===== config.mk =====
export PLATFORM = ihp-sg13g2
export DESIGN_NAME = tone_gen
export DESIGN_NICKNAME = d
export VERILOG_FILES = /design/src/rtl/tone_gen_pkg.sv /design/src/rtl/udiv_seq.sv /design/src/rtl/tone_gen.sv
export SDC_FILE = /design/constraint.sdc
export NUM_CORES = 1
export LEC_CHECK = 0
export ABC_CLOCK_PERIOD_IN_PS = 5710
export BUFFER_PORTS_ARGS = -buffer_cell sg13g2_buf_2
export CAP_MARGIN = 30
export CELL_PAD_IN_SITES_DETAIL_PLACEMENT = 0
export CELL_PAD_IN_SITES_GLOBAL_PLACEMENT = 2
export CORE_UTILIZATION = 43
export DETAILED_ROUTE_END_ITERATION = 7
export PLACE_DENSITY = 0.92
export SYNTH_ARGS = -nofsm -noshare
export SYNTH_HDL_FRONTEND = slang
export SYNTH_SLANG_ARGS = --single-unit

===== constraint.sdc =====
create_clock -name clk -period 5.71 [get_ports clk]
set_clock_uncertainty 0.1 [all_clocks]
set_input_delay 0 -clock clk [delete_from_list [all_inputs] [get_ports clk]]
set_output_delay 0 -clock clk [all_outputs]
set_load 0.02 [all_outputs]

===== src/rtl/tone_gen_pkg.sv =====
// Shared definitions for the test-tone source.
// Holds the sample-rate constant, DAC sample width and limits, waveform
// select encodings, the controller state encoding and saturating helpers.
package tone_gen_pkg;
  localparam int FREQ_CONST = 100000;   // sample clocks per second
  localparam int SAMPLE_W   = 12;
  localparam logic [SAMPLE_W-1:0] DAC_MAX = 12'd4095;
  localparam logic [SAMPLE_W-1:0] DAC_MIN = 12'd0;

  typedef enum logic [1:0] {
    WAVE_SQUARE = 2'b00,
    WAVE_PULSE  = 2'b01,
    WAVE_DC     = 2'b10,
    WAVE_OFF    = 2'b11
  } wave_t;

  typedef enum logic [1:0] {
    ST_IDLE = 2'd0,
    ST_DIV  = 2'd1,
    ST_RUN  = 2'd2
  } state_t;

  // mean + amp, computed one bit wider and clamped to full scale
  function automatic logic [SAMPLE_W-1:0] sat_add(input logic [SAMPLE_W-1:0] a,
                                                   input logic [SAMPLE_W-1:0] b);
    logic [SAMPLE_W:0] s;
    s = {1'b0, a} + {1'b0, b};
    return s[SAMPLE_W] ? DAC_MAX : s[SAMPLE_W-1:0];
  endfunction

  // mean - amp, clamped to zero on borrow
  function automatic logic [SAMPLE_W-1:0] sat_sub(input logic [SAMPLE_W-1:0] a,
                                                   input logic [SAMPLE_W-1:0] b);
    logic [SAMPLE_W:0] d;
    d = {1'b0, a} - {1'b0, b};
    return d[SAMPLE_W] ? DAC_MIN : d[SAMPLE_W-1:0];
  endfunction
endpackage


===== src/rtl/udiv_seq.sv =====
// Sequential restoring unsigned divider, one quotient bit per clock.
// Ports: clk, rst (sync, active high, aborts a division), start (loads
// operands), dividend, divisor, done (1-cycle pulse after DIV_W
// iterations), quotient (valid when done pulses, truncated).
// Divisor must be non-zero.
module udiv_seq #(
  parameter int DIV_W = 32
) (
  input  logic             clk,
  input  logic             rst,
  input  logic             start,
  input  logic [DIV_W-1:0] dividend,
  input  logic [DIV_W-1:0] divisor,
  output logic             done,
  output logic [DIV_W-1:0] quotient
);
  localparam int CNT_W = $clog2(DIV_W + 1);

  logic [DIV_W-1:0] rem, quo, dvs;
  logic [CNT_W-1:0] cnt;
  logic             run;
  logic [DIV_W:0]   trial, diff;

  // Shift next dividend bit into the partial remainder; the MSB of the
  // difference is the borrow, i.e. trial < divisor.
  always_comb begin
    trial = {rem, quo[DIV_W-1]};
    diff  = trial - {1'b0, dvs};
  end

  always_ff @(posedge clk) begin
    if (rst) begin
      rem  <= '0;
      quo  <= '0;
      dvs  <= '0;
      cnt  <= '0;
      run  <= 1'b0;
      done <= 1'b0;
    end else begin
      done <= 1'b0;
      if (start) begin
        rem <= '0;
        quo <= dividend;
        dvs <= divisor;
        cnt <= CNT_W'(DIV_W);
        run <= 1'b1;
      end else if (run) begin
        if (!diff[DIV_W]) begin
          rem <= diff[DIV_W-1:0];
          quo <= {quo[DIV_W-2:0], 1'b1};
        end else begin
          rem <= trial[DIV_W-1:0];
          quo <= {quo[DIV_W-2:0], 1'b0};
        end
        cnt <= cnt - 1'b1;
        if (cnt == CNT_W'(1)) begin
          run  <= 1'b0;
          done <= 1'b1;
        end
      end
    end
  end

  assign quotient = quo;
endmodule


===== src/rtl/tone_gen.sv =====
// Test-tone source: square / 25% pulse / DC / off around a programmable mean.
// Period in clocks = FREQ_CONST / freq_in, computed by a sequential divider.
// Ports: clk, rst (sync, active high), load (latch settings + start divide),
// freq_in, mean, amp, wave_sel; data (registered sample), busy (divide in
// progress), err (last load rejected), period_out (active period).
module tone_gen #(
  parameter int FREQ_CONST = tone_gen_pkg::FREQ_CONST,
  parameter int DIV_W      = 32
) (
  input  logic                              clk,
  input  logic                              rst,
  input  logic                              load,
  input  logic [DIV_W-1:0]                  freq_in,
  input  logic [tone_gen_pkg::SAMPLE_W-1:0] mean,
  input  logic [tone_gen_pkg::SAMPLE_W-1:0] amp,
  input  logic [1:0]                        wave_sel,
  output logic [tone_gen_pkg::SAMPLE_W-1:0] data,
  output logic                              busy,
  output logic                              err,
  output logic [DIV_W-1:0]                  period_out
);
  import tone_gen_pkg::SAMPLE_W;
  import tone_gen_pkg::wave_t;
  import tone_gen_pkg::WAVE_SQUARE;
  import tone_gen_pkg::WAVE_PULSE;
  import tone_gen_pkg::WAVE_DC;
  import tone_gen_pkg::WAVE_OFF;
  import tone_gen_pkg::state_t;
  import tone_gen_pkg::ST_IDLE;
  import tone_gen_pkg::ST_DIV;
  import tone_gen_pkg::ST_RUN;
  import tone_gen_pkg::sat_add;
  import tone_gen_pkg::sat_sub;

  localparam logic [DIV_W-1:0] FREQ_MAX = DIV_W'(FREQ_CONST / 2);

  state_t              state, state_n;
  logic [SAMPLE_W-1:0] data_n, mean_q, mean_n, amp_q, amp_n, sample;
  logic                busy_n, err_n, start_q, start_n;
  logic [DIV_W-1:0]    period_n, phase, phase_n, hi_len, hi_n, freq_q, freq_n;
  wave_t               sel_q, sel_n;
  logic                div_done;
  logic [DIV_W-1:0]    quot;

  udiv_seq #(.DIV_W(DIV_W)) u_div (
    .clk      (clk),
    .rst      (rst),
    .start    (start_q),
    .dividend (DIV_W'(FREQ_CONST)),
    .divisor  (freq_q),
    .done     (div_done),
    .quotient (quot)
  );

  always_ff @(posedge clk) begin
    if (rst) begin
      state      <= ST_IDLE;
      data       <= '0;
      busy       <= 1'b0;
      err        <= 1'b0;
      period_out <= '0;
      phase      <= '0;
      hi_len     <= '0;
      freq_q     <= '0;
      mean_q     <= '0;
      amp_q      <= '0;
      sel_q      <= WAVE_SQUARE;
      start_q    <= 1'b0;
    end else begin
      state      <= state_n;
      data       <= data_n;
      busy       <= busy_n;
      err        <= err_n;
      period_out <= period_n;
      phase      <= phase_n;
      hi_len     <= hi_n;
      freq_q     <= freq_n;
      mean_q     <= mean_n;
      amp_q      <= amp_n;
      sel_q      <= sel_n;
      start_q    <= start_n;
    end
  end

  // Sample for the current phase; lands on data one cycle later.
  always_comb begin
    sample = '0;
    case (sel_q)
      WAVE_SQUARE,
      WAVE_PULSE: sample = (phase < hi_len) ? sat_add(mean_q, amp_q)
                                            : sat_sub(mean_q, amp_q);
      WAVE_DC:    sample = mean_q;
      WAVE_OFF:   sample = '0;
      default:    sample = '0;
    endcase
  end

  always_comb begin
    state_n  = state;
    data_n   = data;
    busy_n   = busy;
    err_n    = err;
    period_n = period_out;
    phase_n  = phase;
    hi_n     = hi_len;
    freq_n   = freq_q;
    mean_n   = mean_q;
    amp_n    = amp_q;
    sel_n    = sel_q;
    start_n  = 1'b0;
    case (state)
      ST_IDLE, ST_RUN: begin
        if (state == ST_RUN) begin
          data_n  = sample;
          phase_n = (phase == period_out - 1'b1) ? '0 : phase + 1'b1;
        end
        if (load) begin
          freq_n = freq_in;
          mean_n = mean;
          amp_n  = amp;
          sel_n  = wave_t'(wave_sel);
          data_n = mean;
          if (freq_in == '0 || freq_in > FREQ_MAX) begin
            err_n   = 1'b1;
            state_n = ST_IDLE;
          end else begin
            err_n   = 1'b0;
            start_n = 1'b1;
            state_n = ST_DIV;
          end
        end
      end
      ST_DIV: begin
        // load is deliberately ignored here: settings stay frozen.
        data_n = mean_q;
        if (start_q) busy_n = 1'b1;
        if (div_done) begin
          period_n = quot;
          hi_n     = (sel_q == WAVE_PULSE) ? (quot >> 2) : (quot >> 1);
          phase_n  = '0;
          busy_n   = 1'b0;
          state_n  = ST_RUN;
        end
      end
      default: state_n = ST_IDLE;
    endcase
  end
endmodule


==> impl_metrics.json, run 1 <==
{
  "status": "completed",
  "synth.most_common_cell": "nand2_1",
  "tightest_slew_ns": 0.5414,
  "fin_crit_sh_pct": 56.79,
  "cts_buffers": 44,
  "cp-end-kind": "flip-flop",
  "synthesis.area_sq_um": 32910,
  "io_buffers": 106,
  "synthTopCellsByCount": "nand2_1, dfrbpq_1, a21oi_1",
  "diodes": 0,
  "pre_cts_ws_ns": 2.563,
  "fp-row-count": 72,
  "drt_drc_violations_left": 0,
  "rsz0062_at_grt": "no",
  "cp_data_required_time_ns": 5.81,
  "cp_slowest_stage_delay_ns": 0.53,
  "grt_max_degree": 9,
  "finalCriticalPeriod_ns": 3.243,
  "hp-class": "input port to flip-flop",
  "postCtsSetupRepairBufs": 0,
  "arrival_ns": 3.34,
  "cts_tree": "done",
  "finalSetupTns_ns": 0,
  "synthCells": 2375,
  "tapCellCount": 0,
  "crit_type": "flip-flop to flip-flop",
  "dieWidth_um": 311.7,
  "fillers": 4419,
  "placedCellCount": 2613,
  "crit_path_start_kind": "flip-flop",
  "yosys-top-cells-area": "dfrbpq_1, nand2_1, a21oi_1",
  "grt_pass1_vias": 16020,
  "cts-resized-gates": 0,
  "syn_area_per_cell_sq_um": 13.86,
  "num_vias": 16430,
  "dr.pass1.iters": 5,
  "drt_iter0_drc": 919,
  "overflow": 0,
  "die-area_sq_um": 97130,
  "grt.total_usage_pct": 9.103,
  "root_buffer": "buf_8",
  "finalPower_w": 0.004637,
  "slowest_stage": "nor4_1",
  "cp_common_cell": "o21ai_1",
  "setup_viol": 0,
  "cts_hold_buf": 66,
  "finalHoldViolCount": 0,
  "post_drt_wl_per_cell_um": 25.26,
  "p_leak_nw": 2526,
  "powerDensity_nw_per_um2": 123.4,
  "layout-drive-gt1-share_pct": 6.229,
  "clk_pin_slew_ns": 0.03,
  "clk_latency_ns": 0.32,
  "crit_chain": "nor4_2 -> nand3_1 -> nor4_1 -> and3_1 -> o21ai_1 -> a221oi_1 -> nand4_1 -> o21ai_1 -> buf_1 -> buf_1 -> a21oi_2 -> o21ai_1 -> nand2_1",
  "coreArea_sq_um": 75120,
  "synth_top_area_share_pct": 40.79,
  "crit_fanout": 8,
  "wl_mm": 68.93,
  "ys_types": 37,
  "grt_pass1_wl_mm": 107.5,
  "drtAntennaViolNets": 0,
  "ys.flop_type": "dfrbpq_1",
  "cts_sinks": 274,
  "finalMaxSlewViolations": 0,
  "drv_cap": 0,
  "final_cells": 2729,
  "ys.warnings.count": 1,
  "ys_seq_area_share_pct": 40.79,
  "synth_top_cell_by_area": "dfrbpq_1",
  "synth-seq-cells": 274,
  "syn_to_final_growth_pct": 14.17,
  "viasPerCell": 6.021,
  "fp.dieH_um": 311.7,
  "fanout_violations": 0,
  "fin_ws_ns": 2.467,
  "start_util_pct": 43.81,
  "fmax_mhz": 308.4,
  "nNetsFinal": 2786,
  "place_congestion": 0.5115,
  "clockBufferDepth": 3,
  "dp_hpwl_mm": 53.81,
  "max_slew_margin_pct": 78.41,
  "grt_antenna_before_repair": 0,
  "htree_levels": 3,
  "ir_drop_v": 0.006015,
  "pin_count": 107
}
[sequential cells by signal, summed over array words and instances (netlist names)]
name	cells
amp_q	12
busy	1
data	12
err	1
freq_q	32
hi_len	31
mean_q	12
period_out	32
phase	32
sel_q	2
start_q	1
state	2
u_div.cnt	6
u_div.done	1
u_div.dvs	32
u_div.quotient	32
u_div.rem	32
u_div.run	1
[per-stage QoR]
step	cell area, sq um	hold slack, ns	util (%)
3_3_place_gp	34430	0.07148	45.83
2_1_floorplan	34890	0.005757	-
5_1_grt	37580	0.06555	50.02
3_5_place_dp	34430	0.07935	45.83
6_report	37580	0.1179	50.02
4_1_cts	37580	0.07794	50.02
[cell families (layout without fill, tap and decap cells)]
logic type | Yosys count | in the layout | synth area share, %
DFF | 274 | 274 | 40.79
buffers and inverters | 454 | 535 | 10.43
AOI/OAI and AO/OA | 583 | 583 | 17.46
other | 1 | 274 | 0.02205
xor gates and xnor gates | 116 | 116 | 5.117
muxes | 43 | 43 | 2.431
and+or+nand+nor | 904 | 904 | 23.75
[cell type report]
cell class | count | area, sq um | share of cell area (%)
multi-input cells | 1646 | 16050 | 42.71
flip-flops and latches | 274 | 13420 | 35.72
repair buffers | 338 | 3244 | 8.634
clock buffers | 50 | 2072 | 5.514
tie cells | 274 | 1989 | 5.292
inverters | 147 | 800.2 | 2.129
[metal layers]
layer / global-route usage [%] / wire (um)
Metal5: 0 / 16
Metal3: 13.75 / 28840
Metal4: 0.2093 / 2056
Metal2: 23.44 / 38020
[worst paths after layout]
check / start / endpoint / slack (ns) / cells past startpoint
hold / removal: amp[7] / amp_q[7] / 0.12 / 4
hold reg to reg: freq_q[18] / freq_q[18] / 0.20 / 2
setup reg to reg: period_out[2] / phase[31] / 2.47 / 13
setup / recovery: period_out[2] / phase[31] / 2.47 / 13
[worst max-delay path: cells and delay by family, from the launching register on]
kind | cells | cell delay [ns]
DFF | 1 | 0.24
buffers and inverters | 2 | 0.44
and+or+nand+nor | 6 | 1.64
AOI/OAI and AO/OA | 5 | 0.70
[cell usage in the layout, fill, tap and decap left out]
cell,count
a221oi_1,32
nand2_1,348
or3_1,16
xnor2_1,73
a22oi_1,90
nor3_1,40
dlygate4sd3_1,66
nand3b_1,12
nor4_2,5
tiehi,274
nand2b_1,94
nor2_1,115
buf_16,41
or4_1,10
buf_1,166
nand4_1,38
nand3_1,52
and2_1,19
o21ai_1,175
buf_2,106
inv_1,147
and3_1,10
nor2_2,1
a21oi_1,255
mux2_1,42
a21oi_2,5
buf_8,9
nor2b_1,73
a21o_1,26
and4_1,9
and2_2,2
nor4_1,40
mux4_1,1
or2_1,19
xor2_1,43
nor2b_2,1
dfrbpq_1,274
[report_power, final]
group          switching (W)  internal (W)
clock network       0.000598       0.00115
registers          0.0000201       0.00263
logic               0.000131     0.0000983
total               0.000749       0.00388
Note: power is estimated with default switching activity, not from simulation.
==> run 2: changes to the inputs <==
- ABC_AREA: unset -> 1
- ABC_CLOCK_PERIOD_IN_PS: 5710 -> 2650
- CORE_UTILIZATION: 43 -> 36
- PLACE_DENSITY: 0.92 -> 0.82
- clock period: 5.71 -> 2.65 ns (I/O delays scaled with it)
==> run 2 against run 1 <==
Compared with the run above: sequential share of layout area down 2.1 points; synthesized cell count shrank 12%; via count shrank 3.0%; the flow now finishes with violations (setup timing); largest cell class unchanged.
==> impl_metrics.json, run 2 <==
{
  "start_util_pct": 36.63,
  "combPwrFrac_pct": 5.5,
  "r2r_slack_ns": -0.93,
  "fin_crit_sh_pct": 135.2,
  "drtAntennaViolNets": 0,
  "nNetsFinal": 3108,
  "final_cell_mix": "buf_1, o21ai_1, tiehi",
  "powerDensity_nw_per_um2": 259.7,
  "clk_latency_ns": 0.27,
  "post_drt_wl_per_cell_um": 21.30,
  "placed_area_sq_um": 33810,
  "wl_metal2_mm": 33.97,
  "die-area_sq_um": 104300,
  "overflow": 0,
  "cts_buffers": 44,
  "max_slew_margin_pct": 80.63,
  "setup_viol": 77,
  "arrival_ns": 3.63,
  "synth.most_common_cell": "o21ai_1",
  "cts_tree": "done",
  "diodes": 0,
  "htree_levels": 3,
  "grt.total_usage_pct": 8.127,
  "r2r_start": "u_div.quotient[31]",
  "grt_pass1_vias": 16370,
  "fp-row-count": 75,
  "root_buffer": "buf_16",
  "metal3WireLength_mm": 28.43,
  "cts_sinks": 274,
  "dp_hpwl_mm": 46.29,
  "switching_share_pct": 16.49,
  "crit_type": "flip-flop to flip-flop",
  "yosys-top-cells-area": "dfrbpq_1, o21ai_1, a21oi_1",
  "grt_antenna_before_repair": 0,
  "power.share.sequential_pct": 55.1,
  "p_switching_w": 0.001713,
  "drt_iter0_drc": 684,
  "grt_max_degree": 9,
  "crit_fanout": 2,
  "status": "finished, violations left",
  "dr.pass1.iters": 5,
  "viasPerCell": 5.223,
  "fin_util_pct": 49.08,
  "cp_slowest_stage_delay_ns": 0.21,
  "synth-seq-cells": 274,
  "ys_types": 37,
  "layout-drive-gt1-share_pct": 13.86,
  "clk_pin_slew_ns": 0.02,
  "tightest_slew_ns": 0.4858,
  "wl_metal4_mm": 2.584,
  "ir_drop_v": 0.01205,
  "worstSetupStartpoint": "u_div.quotient[31]",
  "fmax_mhz": 279.1,
  "ys.warnings.count": 1,
  "cp_data_required_time_ns": 2.69,
  "place_congestion": 0.5052,
  "syn_to_final_growth_pct": 33.98,
  "violations": "setup timing",
  "synthTopCellsByCount": "o21ai_1, dfrbpq_1, a21oi_1",
  "tapCellCount": 0,
  "wl_mm": 64.99,
  "ys.flop_type": "dfrbpq_1",
  "r2r_cells": 46,
  "layout_commonest_cell": "buf_1",
  "cp-end-kind": "flip-flop",
  "cp_common_cell": "buf_1",
  "fin_ws_ns": -0.9334,
  "io_buffers": 106,
  "fillers": 4875,
  "crit_end": "u_div.rem[3]",
  "fin_area_sq_um": 40010,
  "grt_pass1_wl_mm": 103.1,
  "finalCriticalPeriod_ns": 3.583,
  "pin_count": 107,
  "fanout_violations": 0,
  "rsz0062_at_grt": "yes",
  "synthesis.area_sq_um": 29860,
  "finalHoldViolCount": 0,
  "coreArea_sq_um": 81510,
  "synth_top_area_share_pct": 44.95,
  "drv_cap": 0,
  "syn_area_per_cell_sq_um": 14.34,
  "drt_drc_violations_left": 0,
  "ys_seq_area_share_pct": 44.95,
  "p_clk_share_pct": 39.4,
  "p_leak_nw": 2812,
  "finalMaxSlewViolations": 0,
  "synth_top_cell_by_area": "dfrbpq_1",
  "reg2reg_to": "u_div.rem[3]",
  "slowest_stage": "dfrbpq_2",
  "num_vias": 15930,
  "internal_power_w": 0.008673,
  "hp-class": "input port to flip-flop",
  "dieWidth_um": 323.0,
  "crit_path_start_kind": "flip-flop",
  "synthCells": 2082,
  "clockBufferDepth": 3,
  "fp.dieH_um": 323.0
}
[run 2: cell types whose count changed in the layout (fill, tap and decap cells not counted), moves of 58 or more]
cell / delta
a21oi_2: +78
o21ai_1: +129
inv_1: +101
nand2_1: -142
a22oi_1: -58
buf_1: +434
nor2b_1: -63
nand2_2: +71
[run 2: worst min-delay path by stage]
stage / from / end / slack, ns / depth (start not counted)
finish: wave_sel[0] / sel_q[0] / 0.17 / 4
CTS: wave_sel[0] / sel_q[0] / 0.12 / 4
detailed placement: wave_sel[0] / sel_q[0] / 0.07 / 3
global placement: wave_sel[0] / sel_q[0] / 0.07 / 3
floorplan: freq_in[10] / freq_q[10] / -0.0005 / 2
global route: wave_sel[0] / sel_q[0] / 0.14 / 4
[run 2: power groups by stage]
stage / Clock (W) / Sequential, W / Combinational [W]
detailed placement: 0 / 0.00577 / 0.000471
floorplan: 0 / 0.00576 / 0.000306
global route: 0.00433 / 0.00573 / 0.000648
finish: 0.00409 / 0.00572 / 0.000575
global placement: 0 / 0.00577 / 0.000468
CTS: 0.00415 / 0.00572 / 0.000555
[run 2: through the flow]
stage	instances	hold WS [ns]	TNS [ns]	setup WS, ns	power, W
after floorplan	2355	-0.0004937	-24.65	-0.6578	0.006068
after CTS	3035	0.1211	-41.02	-0.7288	0.01043
after detailed placement	2634	0.07312	-43.78	-0.7786	0.006237
after global routing	3051	0.1365	-72.35	-1.211	0.01070
after global placement	2634	0.06790	-37.47	-0.6733	0.006233
final	3051	0.1703	-50.26	-0.9334	0.01039
[run 2: cell type report]
cell class	count	area, sq um	share of cell area [%]
Multi-Input combinational cell	1374	13550	33.87
Sequential cell	274	13430	33.58
Timing Repair Buffer	810	7194	17.98
Clock buffer	50	2268	5.669
Tie cell	274	1989	4.971
Inverter	269	1571	3.927
[run 2: critical path, delay by kind of cell, from the launching register on]
family,cells,cell delay [ns]
AOI/OAI and AO/OA,3,0.19
and+or+nand+nor,4,0.20
DFF,1,0.21
xor gates and xnor gates,1,0.11
buffers and inverters,38,2.66
[run 2: kinds of logic (layout without fill, tap and decap cells)]
kind of cell / count (synthesis) / after routing / synth area share (%)
AO/OA/AOI/OAI: 667 / 667 / 21.41
AND/OR/NAND/NOR: 601 / 601 / 17.12
buffers and inverters: 433 / 1129 / 11.34
flip-flops: 274 / 274 / 44.95
XOR/XNOR: 106 / 106 / 5.153
other: 1 / 274 / 0.02431
[run 2: what timing repair did]
action,4_1_cts,5_1_grt
pin swaps,59,52
resized for setup,59,53
setup buffers,300,57
hold endpoints to repair,79,0
setup endpoints to repair,75,77
hold buffers,60,0
[run 2: routing by layer]
metal	global-route usage [%]	vias up	part of all wire [%]
Metal1	-	8721	-
Metal2	19.30	6873	52
Metal3	13.25	340	44
Metal4	0.5292	0	4.0
Metal5	0	-	0
==> run 3: changes to the inputs <==
- CELL_PAD_IN_SITES_DETAIL_PLACEMENT: 0 -> 1
- CELL_PAD_IN_SITES_GLOBAL_PLACEMENT: 2 -> 1
- CORE_UTILIZATION: 36 -> 44
- PLACE_DENSITY: 0.82 -> 0.83
==> run 3 against run 2 <==
Compared with the run above: the run still ends with setup timing unresolved; worst hold slack lost 0.038 ns; global-route usage grew 5.3 points; power grew 0.61%; critical path type unchanged.
==> impl_metrics.json, run 3 (synthesized netlist as in run 2, its figures left out) <==
{
  "crit_type": "flip-flop to flip-flop",
  "dp_hpwl_mm": 51.37,
  "critical_path.top_delay_family": "simple AND/OR/NAND/NOR gates",
  "fmax_mhz": 247.0,
  "finalCriticalPeriod_ns": 4.049,
  "tightest_slew_ns": 0.5648,
  "cp-end-kind": "flip-flop",
  "final_cell_mix": "buf_1, o21ai_1, tiehi",
  "clk_pin_slew_ns": 0.03,
  "finalMaxSlewViolations": 0,
  "cts_tree": "done",
  "cp_data_required_time_ns": 2.74,
  "setup_viol": 77,
  "viasPerCell": 6.351,
  "fanout_violations": 0,
  "cp_common_cell": "nand2_2",
  "p_leak_nw": 1503,
  "crit_path_start_kind": "flip-flop",
  "drt_drc_violations_left": 0,
  "grt.total_usage_pct": 13.38,
  "diodes": 0,
  "coreArea_sq_um": 66870,
  "arrival_ns": 4.14,
  "status": "finished, violations left",
  "root_buffer": "buf_8",
  "fin_area_sq_um": 40830,
  "pin_count": 107,
  "grt_pass1_wl_mm": 139.1,
  "dr.pass1.iters": 7,
  "worstPathBufferInverterCount": 4,
  "place_congestion": 0.5171,
  "powerDensity_nw_per_um2": 256.0,
  "fin_util_pct": 61.06,
  "drv_cap": 0,
  "htree_levels": 3,
  "max_slew_margin_pct": 77.47,
  "clk_latency_ns": 0.34,
  "num_vias": 20010,
  "drt_iter0_drc": 1938,
  "layout-drive-gt1-share_pct": 14.22,
  "cp_slowest_stage_delay_ns": 0.20,
  "fin_crit_sh_pct": 152.8,
  "ir_drop_v": 0.01022,
  "io_buffers": 106,
  "grt_antenna_before_repair": 0,
  "grt_pass1_vias": 18660,
  "grt_max_degree": 9,
  "tapCellCount": 0,
  "fp.dieH_um": 295.5,
  "cts_buffers": 44,
  "finalHoldViolCount": 0,
  "multiInputGateArea_sq_um": 13660,
  "overflow": 0,
  "clockBufferDepth": 3,
  "wl_mm": 104.1,
  "dieWidth_um": 295.5,
  "slowest_stage": "dfrbpq_2",
  "post_drt_wl_per_cell_um": 33.03,
  "violations": "setup timing",
  "rsz0062_at_grt": "yes",
  "drtAntennaViolNets": 0,
  "fp-row-count": 68,
  "syn_to_final_growth_pct": 36.73,
  "fin_ws_ns": -1.399,
  "fillers": 4710,
  "crit_fanout": 7,
  "start_util_pct": 44.65,
  "layout_commonest_cell": "buf_1",
  "cts_sinks": 274,
  "seq_area_sq_um": 13430,
  "placed_area_sq_um": 33880,
  "die-area_sq_um": 87330,
  "nNetsFinal": 3208,
  "hp-class": "input port to flip-flop"
}
[run 3: cell count changes in the layout (fill, tap and decap cells not counted), moves of 5 or more]
cell,delta
inv_1,-7
nand2_2,+10
a21oi_1,-10
nand2_1,-10
a21oi_2,+10
buf_8,+9
dlygate4sd3_1,+5
buf_2,-10
buf_16,-5
inv_2,+6
buf_1,+101
[run 3: path summary, 6_finish.rpt]
check / startpoint / to / slack [ns] / cells past startpoint
max reg2reg: u_div.rem[0] / u_div.rem[26] / -1.40 / 41
min reg2reg: hi_len[14] / hi_len[14] / 0.20 / 2
min: freq_in[13] / freq_q[13] / 0.13 / 4
max: u_div.rem[0] / u_div.rem[26] / -1.40 / 41
[run 3: final cells by class]
class                           count  area share, %
Sequential cell                   274          32.90
Inverter                          269          3.848
Timing Repair Buffer              910          19.84
Tie cell                          274          4.870
Clock buffer                       50          5.075
Multi-Input combinational cell   1374          33.47
[run 3: worst min-delay path: stages]
cell and delay (ns):
dlygate4sd3_1 0.36, buf_2 0.08, inv_1 0.03, a21oi_1 0.05
[run 3: where the power goes]
group / switching, W / internal (W)
clock network: 0.00142 / 0.00249
logic: 0.000502 / 0.000305
registers: 0.0000462 / 0.00569
total: 0.00197 / 0.00848
[run 3: timing repair]
item,in CTS,in global routing
setup buffers,332,117
pin swaps,51,78
endpoints found under the hold margin,83,0
gates resized for setup,66,87
setup endpoints to repair,77,77
hold buffers,65,0
[run 3: metal layers]
metal	track usage [%]	routed length, um
Metal2	37.66	54760
Metal3	16.71	35780
Metal4	1.604	13460
Metal5	0	96
[run 3: per-stage QoR]
stage	hold WS, ns	instances	total power [W]	worst slack (ns)	setup TNS (ns)
after floorplan	-0.0004937	2355	0.006068	-0.6578	-24.65
after global placement	0.06575	2633	0.006217	-0.7918	-43.07
after detailed placement	0.07474	2633	0.006242	-1.020	-56.29
after CTS	0.09683	3073	0.01011	-0.8482	-48.43
after global routing	0.08219	3151	0.01067	-1.657	-101.08
final	0.1324	3151	0.01045	-1.399	-81.78
